==> config.mk <==
export PLATFORM = ihp-sg13g2
export DESIGN_NAME = decode_issue
export DESIGN_NICKNAME = d
export VERILOG_FILES = /design/src/rtl/decode_issue.sv
export SDC_FILE = /design/constraint.sdc
export NUM_CORES = 1
export LEC_CHECK = 0
export BUFFER_PORTS_ARGS = -buffer_cell sg13g2_buf_2
export CAP_MARGIN = 30
export CORE_MARGIN = 30
export CORE_UTILIZATION = 60
export CTS_BUF_LIST = sg13g2_buf_16
export CTS_CLUSTER_DIAMETER = 120
export DETAILED_ROUTE_END_ITERATION = 6
export HOLD_SLACK_MARGIN = 0.15
export PLACE_DENSITY = 0.89
export SLEW_MARGIN = 20
export SYNTH_ARGS = -nofsm -noshare
export SYNTH_HDL_FRONTEND = slang
export SYNTH_SLANG_ARGS = --single-unit
==> constraint.sdc <==
create_clock -name CLK -period 2.7 [get_ports CLK]
set_input_delay 0.54 -clock CLK [delete_from_list [all_inputs] [get_ports CLK]]
set_output_delay 0.54 -clock CLK [all_outputs]
set_load 0.01 [all_outputs]
==> src/rtl/decode_issue.sv <==
// ---------------------------------------------------------------------------
// decode_issue
//   Decode-and-issue stage in front of the 8-bit ALU. It decodes 16-bit
//   instruction words, reads operands from a 4x8 register file, forwards the
//   ALU result, stalls on unresolved RAW hazards and blocks fetch while a
//   branch shadow is active. ALU results are written back two edges after
//   issue.
//
// Ports
//   CLK          clock, all state changes on the rising edge
//   RST          asynchronous active-high reset
//   instr_word   instruction from fetch {op, rd, ra, rb, -, target}
//   instr_valid  instr_word is valid this cycle
//   instr_ready  combinational; the word is consumed when valid && ready
//   alu_out      ALU result bus (result of the op in the EXE stage)
//   A, B         registered operands to the ALU
//   instr        registered opcode to the ALU, 000 = bubble
//   branch_addr  registered branch target to the ALU
//   dbg_addr     register-file debug read address
//   dbg_data     combinational regfile[dbg_addr]
// ---------------------------------------------------------------------------
module decode_issue #(
    parameter int NREG      = 4,
    parameter int BR_SHADOW = 2
) (
    input  logic        CLK,
    input  logic        RST,
    input  logic [15:0] instr_word,
    input  logic        instr_valid,
    output logic        instr_ready,
    input  logic [7:0]  alu_out,
    output logic [7:0]  A,
    output logic [7:0]  B,
    output logic [2:0]  instr,
    output logic [5:0]  branch_addr,
    input  logic [1:0]  dbg_addr,
    output logic [7:0]  dbg_data
);

    localparam int SW = $clog2(BR_SHADOW + 1);

    localparam logic [2:0] OP_NOP = 3'b000;
    localparam logic [2:0] OP_NOT = 3'b100;
    localparam logic [2:0] OP_BR  = 3'b111;

    // Register file and pipeline tracking state
    logic [7:0]    r_regfile [NREG];
    logic          r_iss_valid;
    logic          r_iss_wr;
    logic [1:0]    r_iss_rd;
    logic          r_exe_valid;
    logic          r_exe_wr;
    logic [1:0]    r_exe_rd;
    logic [SW-1:0] r_shadow;
    logic [7:0]    r_a;
    logic [7:0]    r_b;
    logic [2:0]    r_instr;
    logic [5:0]    r_br_addr;

    // Decode
    logic [2:0] w_op;
    logic [1:0] w_rd;
    logic [1:0] w_ra;
    logic [1:0] w_rb;
    logic [5:0] w_target;
    logic       w_reads_a;
    logic       w_reads_b;
    logic       w_writes;
    logic       w_is_br;
    logic       w_stall;
    logic       w_ready;
    logic       w_fire;
    logic       w_exe_commit;
    logic [7:0] w_opa;
    logic [7:0] w_opb;
    logic       w_unused;

    assign w_op     = instr_word[15:13];
    assign w_rd     = instr_word[12:11];
    assign w_ra     = instr_word[10:9];
    assign w_rb     = instr_word[8:7];
    assign w_target = instr_word[5:0];
    assign w_unused = instr_word[6];

    // NOP and BR read nothing and write nothing; NOT reads ra only.
    assign w_writes  = (w_op != OP_NOP) && (w_op != OP_BR);
    assign w_reads_a = w_writes;
    assign w_reads_b = w_writes && (w_op != OP_NOT);
    assign w_is_br   = (w_op == OP_BR);

    // The ISS result is not on alu_out yet, so a consumer of it must wait one
    // cycle; after that the producer sits in EXE and is forwarded.
    assign w_stall = r_iss_valid && r_iss_wr &&
                     ((w_reads_a && (w_ra == r_iss_rd)) ||
                      (w_reads_b && (w_rb == r_iss_rd)));

    assign w_ready     = !RST && !w_stall && (r_shadow == '0);
    assign instr_ready = w_ready;
    assign w_fire      = instr_valid && w_ready;

    assign w_exe_commit = r_exe_valid && r_exe_wr;

    // Forwarding from EXE covers the writeback happening on this same edge.
    assign w_opa = (w_exe_commit && (r_exe_rd == w_ra)) ? alu_out : r_regfile[w_ra];
    assign w_opb = (w_exe_commit && (r_exe_rd == w_rb)) ? alu_out : r_regfile[w_rb];

    // Writeback: one flop bank per register so reset clears every entry.
    for (genvar gi = 0; gi < NREG; gi++) begin : g_reg
        always_ff @(posedge CLK or posedge RST) begin
            if (RST) begin
                r_regfile[gi] <= 8'h00;
            end else if (w_exe_commit && (r_exe_rd == 2'(gi))) begin
                r_regfile[gi] <= alu_out;
            end
        end
    end

    // Tracking stages: EXE <- ISS, ISS <- newly issued op or bubble.
    always_ff @(posedge CLK or posedge RST) begin
        if (RST) begin
            r_iss_valid <= 1'b0;
            r_iss_wr    <= 1'b0;
            r_iss_rd    <= 2'd0;
            r_exe_valid <= 1'b0;
            r_exe_wr    <= 1'b0;
            r_exe_rd    <= 2'd0;
        end else begin
            r_exe_valid <= r_iss_valid;
            r_exe_wr    <= r_iss_wr;
            r_exe_rd    <= r_iss_rd;
            r_iss_valid <= w_fire;
            r_iss_wr    <= w_fire && w_writes;
            r_iss_rd    <= w_rd;
        end
    end

    // Issue registers. Operands load only when the op actually reads them,
    // otherwise they hold, as do all of them on a bubble.
    always_ff @(posedge CLK or posedge RST) begin
        if (RST) begin
            r_a       <= 8'h00;
            r_b       <= 8'h00;
            r_instr   <= OP_NOP;
            r_br_addr <= 6'h00;
        end else begin
            r_instr <= w_fire ? w_op : OP_NOP;
            if (w_fire && w_reads_a) begin
                r_a <= w_opa;
            end
            if (w_fire && w_reads_b) begin
                r_b <= w_opb;
            end
            if (w_fire && w_is_br) begin
                r_br_addr <= w_target;
            end
        end
    end

    // Branch shadow: blocks fetch for BR_SHADOW cycles after a BR issues.
    always_ff @(posedge CLK or posedge RST) begin
        if (RST) begin
            r_shadow <= '0;
        end else if (w_fire && w_is_br) begin
            r_shadow <= SW'(BR_SHADOW);
        end else if (r_shadow != '0) begin
            r_shadow <= r_shadow - 1'b1;
        end
    end

    assign A           = r_a;
    assign B           = r_b;
    assign instr       = r_instr;
    assign branch_addr = r_br_addr;
    assign dbg_data    = r_regfile[dbg_addr];

endmodule

==> results by group, run 1 <==
Synthesis
  – Mean Syn Cell Area: 28.50 um^2
  – Syn. warnings: 1
  – Post-synth cell types: 24
  – Syn nets: 243
  – Share of the yosys chip area belonging to registers: 53.81%
  – Syn Std Cell Area: 0.006100 mm^2
  – Synthesized flop and latch total: 67
  – Cells after Synth: 214

STA
  – Tmin final: 1.755 ns
  – Final setup vio count: 0
  – Pins over their slew limit: 0
  – Setup TNS Final: 0 ns
  – Clock Skew: 0.01094 ns
  – Slew Limit Headroom: 76.18%
  – Least-Margin Pin Slew: 0.5972 ns
  – Final period util: 65.00%
  – Final Hold Fails: 0
  – Unrepaired setup endpoints after global routing: no
  – FMAX: 569.8 MHz
  – Max-fanout violation count: 1

Power
  – Switching Fraction: 18.21%
  – Psw: 0.6186 mW
  – P per Cell Area: 456.2 mW/mm^2
  – Comb pwr share: 12.8%
  – Leakage: 220.3 nW
  – Peak VDD IR: 3.234 mV
  – Clock share of power: 37.6%
  – Sequential share of power: 49.6%
  – Power Internal: 2.778 mW
  – PnR Total Power: 3.397 mW

Finish
  – Area growth syn-to-layout: 22.07%
  – Nets: 329
  – Share of cells above drive strength 1: 28.62%
  – Fillers: 354
  – Post-layout util: 75.52%
  – ANT cells: 0
  – Post-route insts no fill: 311

Place
  – Placed Cells: 281
  – Final HPWL from detailed placement: 8647 um
  – Placer Congestion: 0.5020
  – Port Buffer Count: 61

Clock tree
  – Post-CTS setup buffers: 0
  – Post-CTS Hold Fix Bufs: 0
  – Max clock buf depth: 2
  – H-tree depth: 4
  – Clk slew on worst S/H paths: 0.02 ns
  – Clock root buffer: buf_16
  – TritonCTS clock tree: built
  – Clock buffer count from CTS: 17
  – Post-CTS sizing: 0
  – Clock Latency Late Sink: 0.21 ns
  – Num Clock Sinks: 67

Global route
  – Overall routing resource usage: 6.459%
  – First-pass GRT wire length: 18060 um
  – Initial antenna violation count: 0
  – Vias in the first global route: 2300
  – Total grt overflow: 0
  – Largest net degree at the start of global routing: 17

Critical path
  – Crit Path Class: in2out
  – CP startpoint kind: primary input
  – Kind of end point of the critical path: output pin
  – Worst path required time: 2.16 ns
  – Worst Path Max Fanout: 3
  – Flop2flop setup slack: 1.29 ns
  – Worst Path Arrival: 1.22 ns

Drt
  – Wirelength per Cell: 39.16 um
  – Vias per Instance: 6.977
  – Starting DRT DRC Count: 198
  – Post-route ant nets: 0
  – WL final: 12180 um
  – Total number of vias: 2170
  – DR WL Metal3: 4663 um
  – Residual DRC: 0
  – Metal4 WL: 360 um
  – Metal2 wire length: 7149 um
  – TritonRoute pass-1 iters: 4

Outcome
  – Failing checks: fanout limit
  – Status: complete, but fails checks

Die
  – Io pins: 63
  – # Taps: 0
  – Die Ht: 160.8 um
  – Die footprint: 0.02587 mm^2
  – Row cnt: 26
  – Die extent in x: 160.8 um
  – Starting density of the core: 61.87%
  – Core area: 0.009859 mm^2

Worst hold path
  – Hold WC Path Type: reg2reg

Run
  – Max-cap violations: 0
-- flip-flops by register name (all words and copies together), names as in the netlist, 2 cells and up --
signal and cells:
r_shadow 2, instr 3, B 8, A 8
r_regfile 32, branch_addr 6, r_iss_rd 2, r_exe_rd 2
-- power groups by stage --
stage	sequential (mW)	combinational, mW	clock, mW
global route	1.70	0.470	1.33
finish	1.69	0.434	1.28
CTS	1.69	0.444	1.29
global placement	1.68	0.424	0
floorplan	1.69	0.255	0
detailed placement	1.69	0.437	0
-- path summary, 6_finish.rpt --
| path | start | to | cells after the start |
|---|---|---|---|
| max | instr_word[9] | instr_ready | 6 |
| min | r_iss_valid | r_exe_valid | 0 |
| max reg2reg | r_shadow[0] | A[2] | 5 |
| min reg2reg | r_iss_valid | r_exe_valid | 0 |
| max in group asynchronous | RST | B[2] | 5 |
| min in group asynchronous | RST | instr[1] | 2 |
-- cell type report --
cell class | count | area [um^2] | share of cell area, %
Sequential cell | 67 | 3282 | 44.08
Multi-Input combinational cell | 136 | 2647 | 35.55
Clock buffer | 17 | 771.1 | 10.36
Timing Repair Buffer | 76 | 664.1 | 8.918
Clock inverter | 13 | 70.76 | 0.9503
Inverter | 2 | 10.89 | 0.1462
-- layer usage --
layer   GRT usage (%)  part of all wire (%)
Metal2          17.44                    59
Metal3          9.242                    38
Metal4         0.1038                   3.0
Metal5              0                 0.033
-- per-stage QoR --
step / setup WS (ns) / cell area [um^2] / hold WS, ns
3_5_place_dp: 0.9233 / 6604 / 0.1998
4_1_cts: 0.9465 / 7446 / 0.2065
3_3_place_gp: 0.9792 / 6604 / 0.1983
5_1_grt: 0.8603 / 7446 / 0.2123
6_report: 0.9450 / 7446 / 0.2040
2_1_floorplan: 0.7812 / 6100 / 0.1931
-- cells by family (layout without fill, tap and decap cells) --
family | Yosys count | count (layout) | share of synthesized area (%)
flops | 67 | 67 | 53.81
compound gates | 3 | 3 | 0.5354
xor+xnor | 8 | 8 | 1.904
mux | 94 | 94 | 35.81
buf+inv | 11 | 108 | 2.796
simple gates | 31 | 31 | 5.146
-- critical path, stage by stage --
cell	delay [ns]
buf_2	0.08
xnor2_1	0.11
nand4_1	0.19
a21oi_1	0.15
nor2b_1	0.05
buf_2	0.09
-- synth_stat cells --
| cell | count | share of area (%) |
|---|---|---|
| xnor2_1 | 4 | 0.95 |
| buf_1 | 4 | 0.48 |
| nor3_1 | 2 | 0.30 |
| inv_1 | 2 | 0.18 |
| nand4_1 | 2 | 0.36 |
| nand3_1 | 2 | 0.30 |
| a21oi_1 | 2 | 0.30 |
| or3_2 | 1 | 0.24 |
| nor2_1 | 2 | 0.24 |
| and2_1 | 3 | 0.45 |
| buf_8 | 3 | 1.2 |
| nand2_2 | 1 | 0.18 |
| nand2_1 | 8 | 0.95 |
| mux4_1 | 24 | 15 |
| nor3_2 | 5 | 1.3 |
| buf_16 | 1 | 0.74 |
| a21oi_2 | 1 | 0.24 |
| or2_1 | 1 | 0.15 |
| nor2b_1 | 2 | 0.30 |
| buf_4 | 1 | 0.24 |
| or2_2 | 2 | 0.36 |
| mux2_1 | 70 | 21 |
| dfrbpq_1 | 67 | 54 |
| xor2_1 | 4 | 0.95 |
-- cells in the final DEF, fill, tap and decap left out --
master	n
a21oi_1	2
a21oi_2	1
and2_1	3
buf_1	14
buf_16	17
buf_2	62
dfrbpq_1	67
inv_1	15
mux2_1	70
mux4_1	24
nand2_1	8
nand2_2	1
nand3_1	2
nand4_1	2
nor2_1	2
nor2b_1	2
nor3_1	2
nor3_2	5
or2_1	1
or2_2	2
or3_2	1
xnor2_1	4
xor2_1	4
No activity file was read; power rests on OpenSTA's default activity.
==> inputs of run 2 (changes only) <==
Settings changed: CORE_UTILIZATION 60 to 51, PLACE_DENSITY 0.89 to 0.8.
Clock period 2.7 ns to 1.6 ns, I/O delays scaled along.
==> results by group, run 2 (same netlist as run 1, synthesis figures left out) <==
Outcome
  – Status: complete, but fails checks
  – Failing checks: fanout limit

Worst hold path
  – Hold WC Path Type: in2reg

Clock tree
  – Post-CTS sizing: 0 (unchanged)
  – Post-CTS Hold Fix Bufs: 0 (unchanged)
  – H-tree depth: 4 (unchanged)
  – Clock Latency Late Sink: 0.21 ns (about the same)
  – Max clock buf depth: 2 (unchanged)
  – Clock root buffer: buf_16
  – Clk slew on worst S/H paths: 0.02 ns (about the same)
  – TritonCTS clock tree: built
  – Clock buffer count from CTS: 17 (unchanged)
  – Num Clock Sinks: 67 (unchanged)
  – Post-CTS setup buffers: 0 (unchanged)

STA
  – Pins over their slew limit: 0 (unchanged)
  – Final setup vio count: 0 (unchanged)
  – FMAX: 715.1 MHz
  – Clock Skew: 0.001600 ns (-0.009340 ns)
  – Tmin final: 1.398 ns
  – Final period util: 87.41%
  – Final Hold Fails: 0 (unchanged)
  – Least-Margin Pin Slew: 0.4990 ns (-0.09820 ns)
  – Setup TNS Final: 0 ns (unchanged)
  – Unrepaired setup endpoints after global routing: no
  – Slew Limit Headroom: 80.10% (+3.9 points)
  – Max-fanout violation count: 1 (unchanged)

Global route
  – Initial antenna violation count: 0 (unchanged)
  – Total grt overflow: 0 (unchanged)
  – Vias in the first global route: 2217 (-3.6%)
  – First-pass GRT wire length: 17650 um (-2.3%)
  – Overall routing resource usage: 5.791% (-0.67 points)
  – Largest net degree at the start of global routing: 17 (unchanged)

Drt
  – Post-route ant nets: 0 (unchanged)
  – Vias per Instance: 6.621 (-5.1%)
  – Residual DRC: 0 (unchanged)
  – Wirelength per Cell: 37.59 um (-4.0%)
  – WL final: 12110 um (-0.60%)
  – Starting DRT DRC Count: 110 (-44%)
  – Total number of vias: 2132 (-1.8%)
  – TritonRoute pass-1 iters: 4 (unchanged)

Die
  – Starting density of the core: 52.89% (-9.0 points)
  – Die Ht: 169.4 um (+5.3%)
  – # Taps: 0 (unchanged)
  – Core area: 0.01153 mm^2 (+17%)
  – Row cnt: 28 (+7.7%)
  – Die extent in x: 169.4 um (+5.3%)
  – Io pins: 63 (unchanged)
  – Die footprint: 0.02868 mm^2 (+11%)

Finish
  – Commonest non-fill, non-tap cell in the layout: mux2_1
  – Area of the multi-input gates: 0.002647 mm^2 (unchanged)
  – Share of cells above drive strength 1: 28.57% (-0.046 points)
  – Most flop-heavy register: r_regfile
  – FF/Latch Area: 0.003282 mm^2 (unchanged)
  – Area growth syn-to-layout: 23.47%
  – Max FFs per register: 32 (unchanged)
  – Nets: 340 (+3.3%)
  – ANT cells: 0 (unchanged)
  – Post-layout util: 65.31% (-10 points)
  – Fillers: 502 (+42%)
  – Most frequent cells in the layout: mux2_1 (70), dfrbpq_1 (67), buf_2 (64)

Critical path
  – Kind of end point of the critical path: output pin
  – Reg2reg end: B[4]
  – CP startpoint kind: primary input
  – Setup crit start: instr_word[9]
  – Flop2flop setup slack: 0.30 ns (-0.99 ns)
  – Worst Path Max Fanout: 5 (+2)
  – Worst path required time: 1.28 ns (-0.88 ns)
  – Worst Path Arrival: 1.08 ns (-0.14 ns)
  – Crit Path Class: in2out
  – CP endpoint: instr_ready
  – FF-to-FF path depth: 4 (-1)
  – FF-to-FF Start: r_shadow[0]

Power
  – Leakage: 315.5 nW (+43%)
  – Peak VDD IR: 5.830 mV (+80%)
  – P per Cell Area: 760.5 mW/mm^2 (+67%)

Place
  – Placer Congestion: 0.5177 (+3.1%)
  – Port Buffer Count: 61 (unchanged)
  – Final HPWL from detailed placement: 8862 um (+2.5%)

Run
  – Max-cap violations: 0 (unchanged)
-- run 2: per-layer routing --
metal   wire length (um)  track usage, %  vias up
Metal1                 -               -     1093
Metal2              7073           15.45     1001
Metal3              4846           8.439       38
Metal4               185         0.04697        0
Metal5                 0               0        -
-- run 2: per-stage QoR --
stage / hold slack [ns] / instances / power (mW) / area [um^2] / setup slack, ns
finish: 0.1987 / 322 / 5.727 / 7532 / 0.2015
global route: 0.1792 / 322 / 5.894 / 7532 / 0.1040
detailed placement: 0.1991 / 292 / 3.593 / 6690 / 0.09566
CTS: 0.1821 / 322 / 5.766 / 7532 / 0.2178
floorplan: 0.1931 / 214 / 3.276 / 6102 / 0.3702
global placement: 0.1987 / 292 / 3.562 / 6690 / 0.1171
-- run 2: worst min path at each step --
stage / startpoint / end / slack (ns) / depth (start not counted)
6_report: instr_word[12] / r_iss_rd[1] / 0.20 / 1
5_1_grt: instr_word[12] / r_iss_rd[1] / 0.18 / 1
4_1_cts: instr_word[12] / r_iss_rd[1] / 0.18 / 1
3_5_place_dp: r_iss_valid / r_exe_valid / 0.20 / 0
3_3_place_gp: r_iss_wr / r_exe_wr / 0.20 / 0
2_1_floorplan: r_iss_valid / r_exe_valid / 0.19 / 0
-- run 2: area by class of cell --
cell class | count | area share (%)
timing repair buffer | 87 | 9.925
inverter | 2 | 0.1686
clock buffer | 17 | 10.24
clock inverter | 13 | 0.9395
multi-input combinational | 136 | 35.15
sequential | 67 | 43.58
-- run 2: where the power goes --
| part | switching [mW] | internal, mW |
|---|---|---|
| clock | 0.603 | 1.55 |
| combinational | 0.281 | 0.446 |
| sequential | 0.154 | 2.69 |
-- run 2: critical path: stages --
cell,delay [ns]
buf_2,0.10
xnor2_1,0.12
nand4_1,0.21
a21oi_1,0.17
nor2b_1,0.06
buf_2,0.09
==> inputs of run 3 (changes only) <==
Settings changed: CORE_UTILIZATION 51 to 62, CTS_BUF_LIST sg13g2_buf_16 to sg13g2_buf_4 sg13g2_buf_8, PLACE_DENSITY 0.8 to 0.91.
Clock period 1.6 ns to 1.7 ns, I/O delays scaled along.
==> results by group, run 3 (same netlist as run 1, synthesis figures left out) <==
Outcome
  – Status: complete, but fails checks
  – Failing checks: fanout limit

Global route
  – Largest net degree at the start of global routing: 17 (unchanged)
  – Total grt overflow: 0 (unchanged)
  – Initial antenna violation count: 0 (unchanged)
  – Overall routing resource usage: 6.165% (+0.37 points)
  – Vias in the first global route: 2271 (+2.4%)
  – First-pass GRT wire length: 16980 um (-3.8%)

STA
  – Final Hold Fails: 0 (unchanged)
  – Worst hold slack: 0.1724 ns (-0.02632 ns)
  – Unrepaired setup endpoints after global routing: no
  – Final period util: 88.82%
  – Max-fanout violation count: 1 (unchanged)
  – Clock Skew: 0.004266 ns (+0.002665 ns)
  – Final setup vio count: 0 (unchanged)
  – FMAX: 662.3 MHz
  – Pins over their slew limit: 0 (unchanged)
  – Tmin final: 1.510 ns
  – Slew Limit Headroom: 79.82% (-0.28 points)
  – Least-Margin Pin Slew: 0.5060 ns (+0.007010 ns)
  – Setup TNS Final: 0 ns (unchanged)

Drt
  – Total number of vias: 2114 (-0.84%)
  – Wirelength per Cell: 35.87 um (-4.6%)
  – Vias per Instance: 6.627 (about the same)
  – Post-route ant nets: 0 (unchanged)
  – WL final: 11440 um (-5.5%)
  – TritonRoute pass-1 iters: 4 (unchanged)
  – Residual DRC: 0 (unchanged)
  – Starting DRT DRC Count: 129 (+17%)

Finish
  – Max FFs per register: 32 (unchanged)
  – Commonest non-fill, non-tap cell in the layout: mux2_1
  – Post-layout util: 73.60% (+8.3 points)
  – FF/Latch Area: 0.003282 mm^2 (unchanged)
  – Nets: 337 (-0.88%)
  – Most flop-heavy register: r_regfile
  – Area growth syn-to-layout: 17.25%
  – Most frequent cells in the layout: mux2_1 (70), dfrbpq_1 (67), buf_2 (66)
  – ANT cells: 0 (unchanged)
  – Share of cells above drive strength 1: 29.47% (+0.90 points)
  – Fillers: 363 (-28%)
  – Post-route insts no fill: 319 (-0.93%)
  – Area of the multi-input gates: 0.002647 mm^2 (unchanged)

Power
  – Peak VDD IR: 4.038 mV (-31%)
  – Psw: 0.8426 mW (-19%)
  – Power Internal: 3.678 mW (-22%)
  – Sequential share of power: 59.0% (+9.3 points)
  – Leakage: 221.5 nW (-30%)
  – P per Cell Area: 632.1 mW/mm^2 (-17%)
  – Comb pwr share: 15.0% (+2.3 points)
  – Switching Fraction: 18.64% (+0.53 points)
  – Clock share of power: 25.9% (-12 points)

Critical path
  – Slowest Stage Delay on Critical Path: 0.23 ns (+0.02 ns)
  – Top delay family on crit path: simple AND/OR/NAND/NOR gates
  – Kind of end point of the critical path: output pin
  – Crit Path Class: reg2out
  – Crit path buf inv count: 1 (-1)
  – Worst path required time: 1.36 ns (+0.08 ns)
  – CP startpoint kind: register
  – Worst Path Arrival: 1.17 ns (+0.09 ns)
  – Crit-path cells: xnor2_1 > nand4_1 > a21oi_1 > nor2b_1 > buf_2
  – Slowest-stage cell, CP: nand4_1
  – Worst Path Max Fanout: 3 (-2)

Run
  – Max-cap violations: 0 (unchanged)

Clock tree
  – Clock Latency Late Sink: 0.33 ns (+0.12 ns)
  – H-tree depth: 4 (unchanged)
  – Max clock buf depth: 2 (unchanged)
  – TritonCTS clock tree: built
  – Post-CTS sizing: 0 (unchanged)
  – Post-CTS Hold Fix Bufs: 2 (+2)
  – Clock buffer count from CTS: 17 (unchanged)
  – Post-CTS setup buffers: 0 (unchanged)
  – Clock root buffer: buf_4
  – Num Clock Sinks: 67 (unchanged)
  – Clk slew on worst S/H paths: 0.03 ns (about the same)

Place
  – Placed Cells: 287 (-1.7%)
  – Final HPWL from detailed placement: 8599 um (-3.0%)
  – Port Buffer Count: 61 (unchanged)
  – Placer Congestion: 0.5240 (+1.2%)

Die
  – Row cnt: 26 (-7.1%)
  – Die footprint: 0.02534 mm^2 (-12%)
  – Io pins: 63 (unchanged)
  – Starting density of the core: 62.77% (+9.9 points)
  – Core area: 0.009718 mm^2 (-16%)
  – Die extent in x: 159.2 um (-6.0%)
  – Die Ht: 159.2 um (-6.0%)
  – # Taps: 0 (unchanged)

Worst hold path
  – Hold WC Path Type: in2reg
run 3: cell types whose count changed in the layout (fill, tap and decap cells not counted), sizes merged:
cell | before | now
dlygate4sd3 | 0 | 2
buf | 104 | 99
run 3: worst paths after layout:
check | from | to | slack [ns] | cells after the start
worst max-delay path | r_iss_rd[0] | instr_ready | 0.19 | 5
worst min-delay path | instr_word[15] | instr[2] | 0.17 | 2
worst max register to register | r_exe_wr | A[3] | 0.47 | 5
worst min register to register | r_iss_valid | r_exe_valid | 0.21 | 0
max in group asynchronous | RST | r_regfile[25] | 0.98 | 4
min in group asynchronous | RST | instr[2] | 0.25 | 2
run 3: layer usage:
metal	vias up	wire (um)	part of all wire, %	track usage, %
Metal5	-	0	0	0
Metal4	0	272	2.4	0
Metal3	43	4557	40	8.644
Metal2	979	6611	58	16.98
Metal1	1092	-	-	-
run 3: worst register-to-register path: stages (launching register included):
cell and delay (ns):
dfrbpq_1 0.18, nand2_1 0.17, nor3_2 0.27, buf_2 0.19, mux2_1 0.18, mux2_1 0.12
run 3: stage by stage:
step | instance area [um^2] | setup WS (ns) | power [mW]
after floorplan | 6102 | 0.4302 | 3.083
after global placement | 6657 | 0.2643 | 3.344
after detailed placement | 6657 | 0.2338 | 3.376
after CTS | 7152 | 0.2086 | 4.554
after global routing | 7152 | 0.08415 | 4.691
final | 7152 | 0.1901 | 4.521
run 3: power groups by stage:
stage	clock, mW	sequential (mW)	combinational (mW)
floorplan	0	2.68	0.405
global placement	0	2.67	0.673
detailed placement	0	2.69	0.690
CTS	1.19	2.67	0.699
global route	1.26	2.69	0.738
finish	1.17	2.67	0.680
run 3: cell type report:
cell class                      instances  area share, %
Clock buffer                           17          5.479
Clock inverter                         13         0.9893
Inverter                                2         0.1776
Multi-Input combinational cell        136          37.01
Sequential cell                        67          45.89
Timing Repair Buffer                   84          10.45
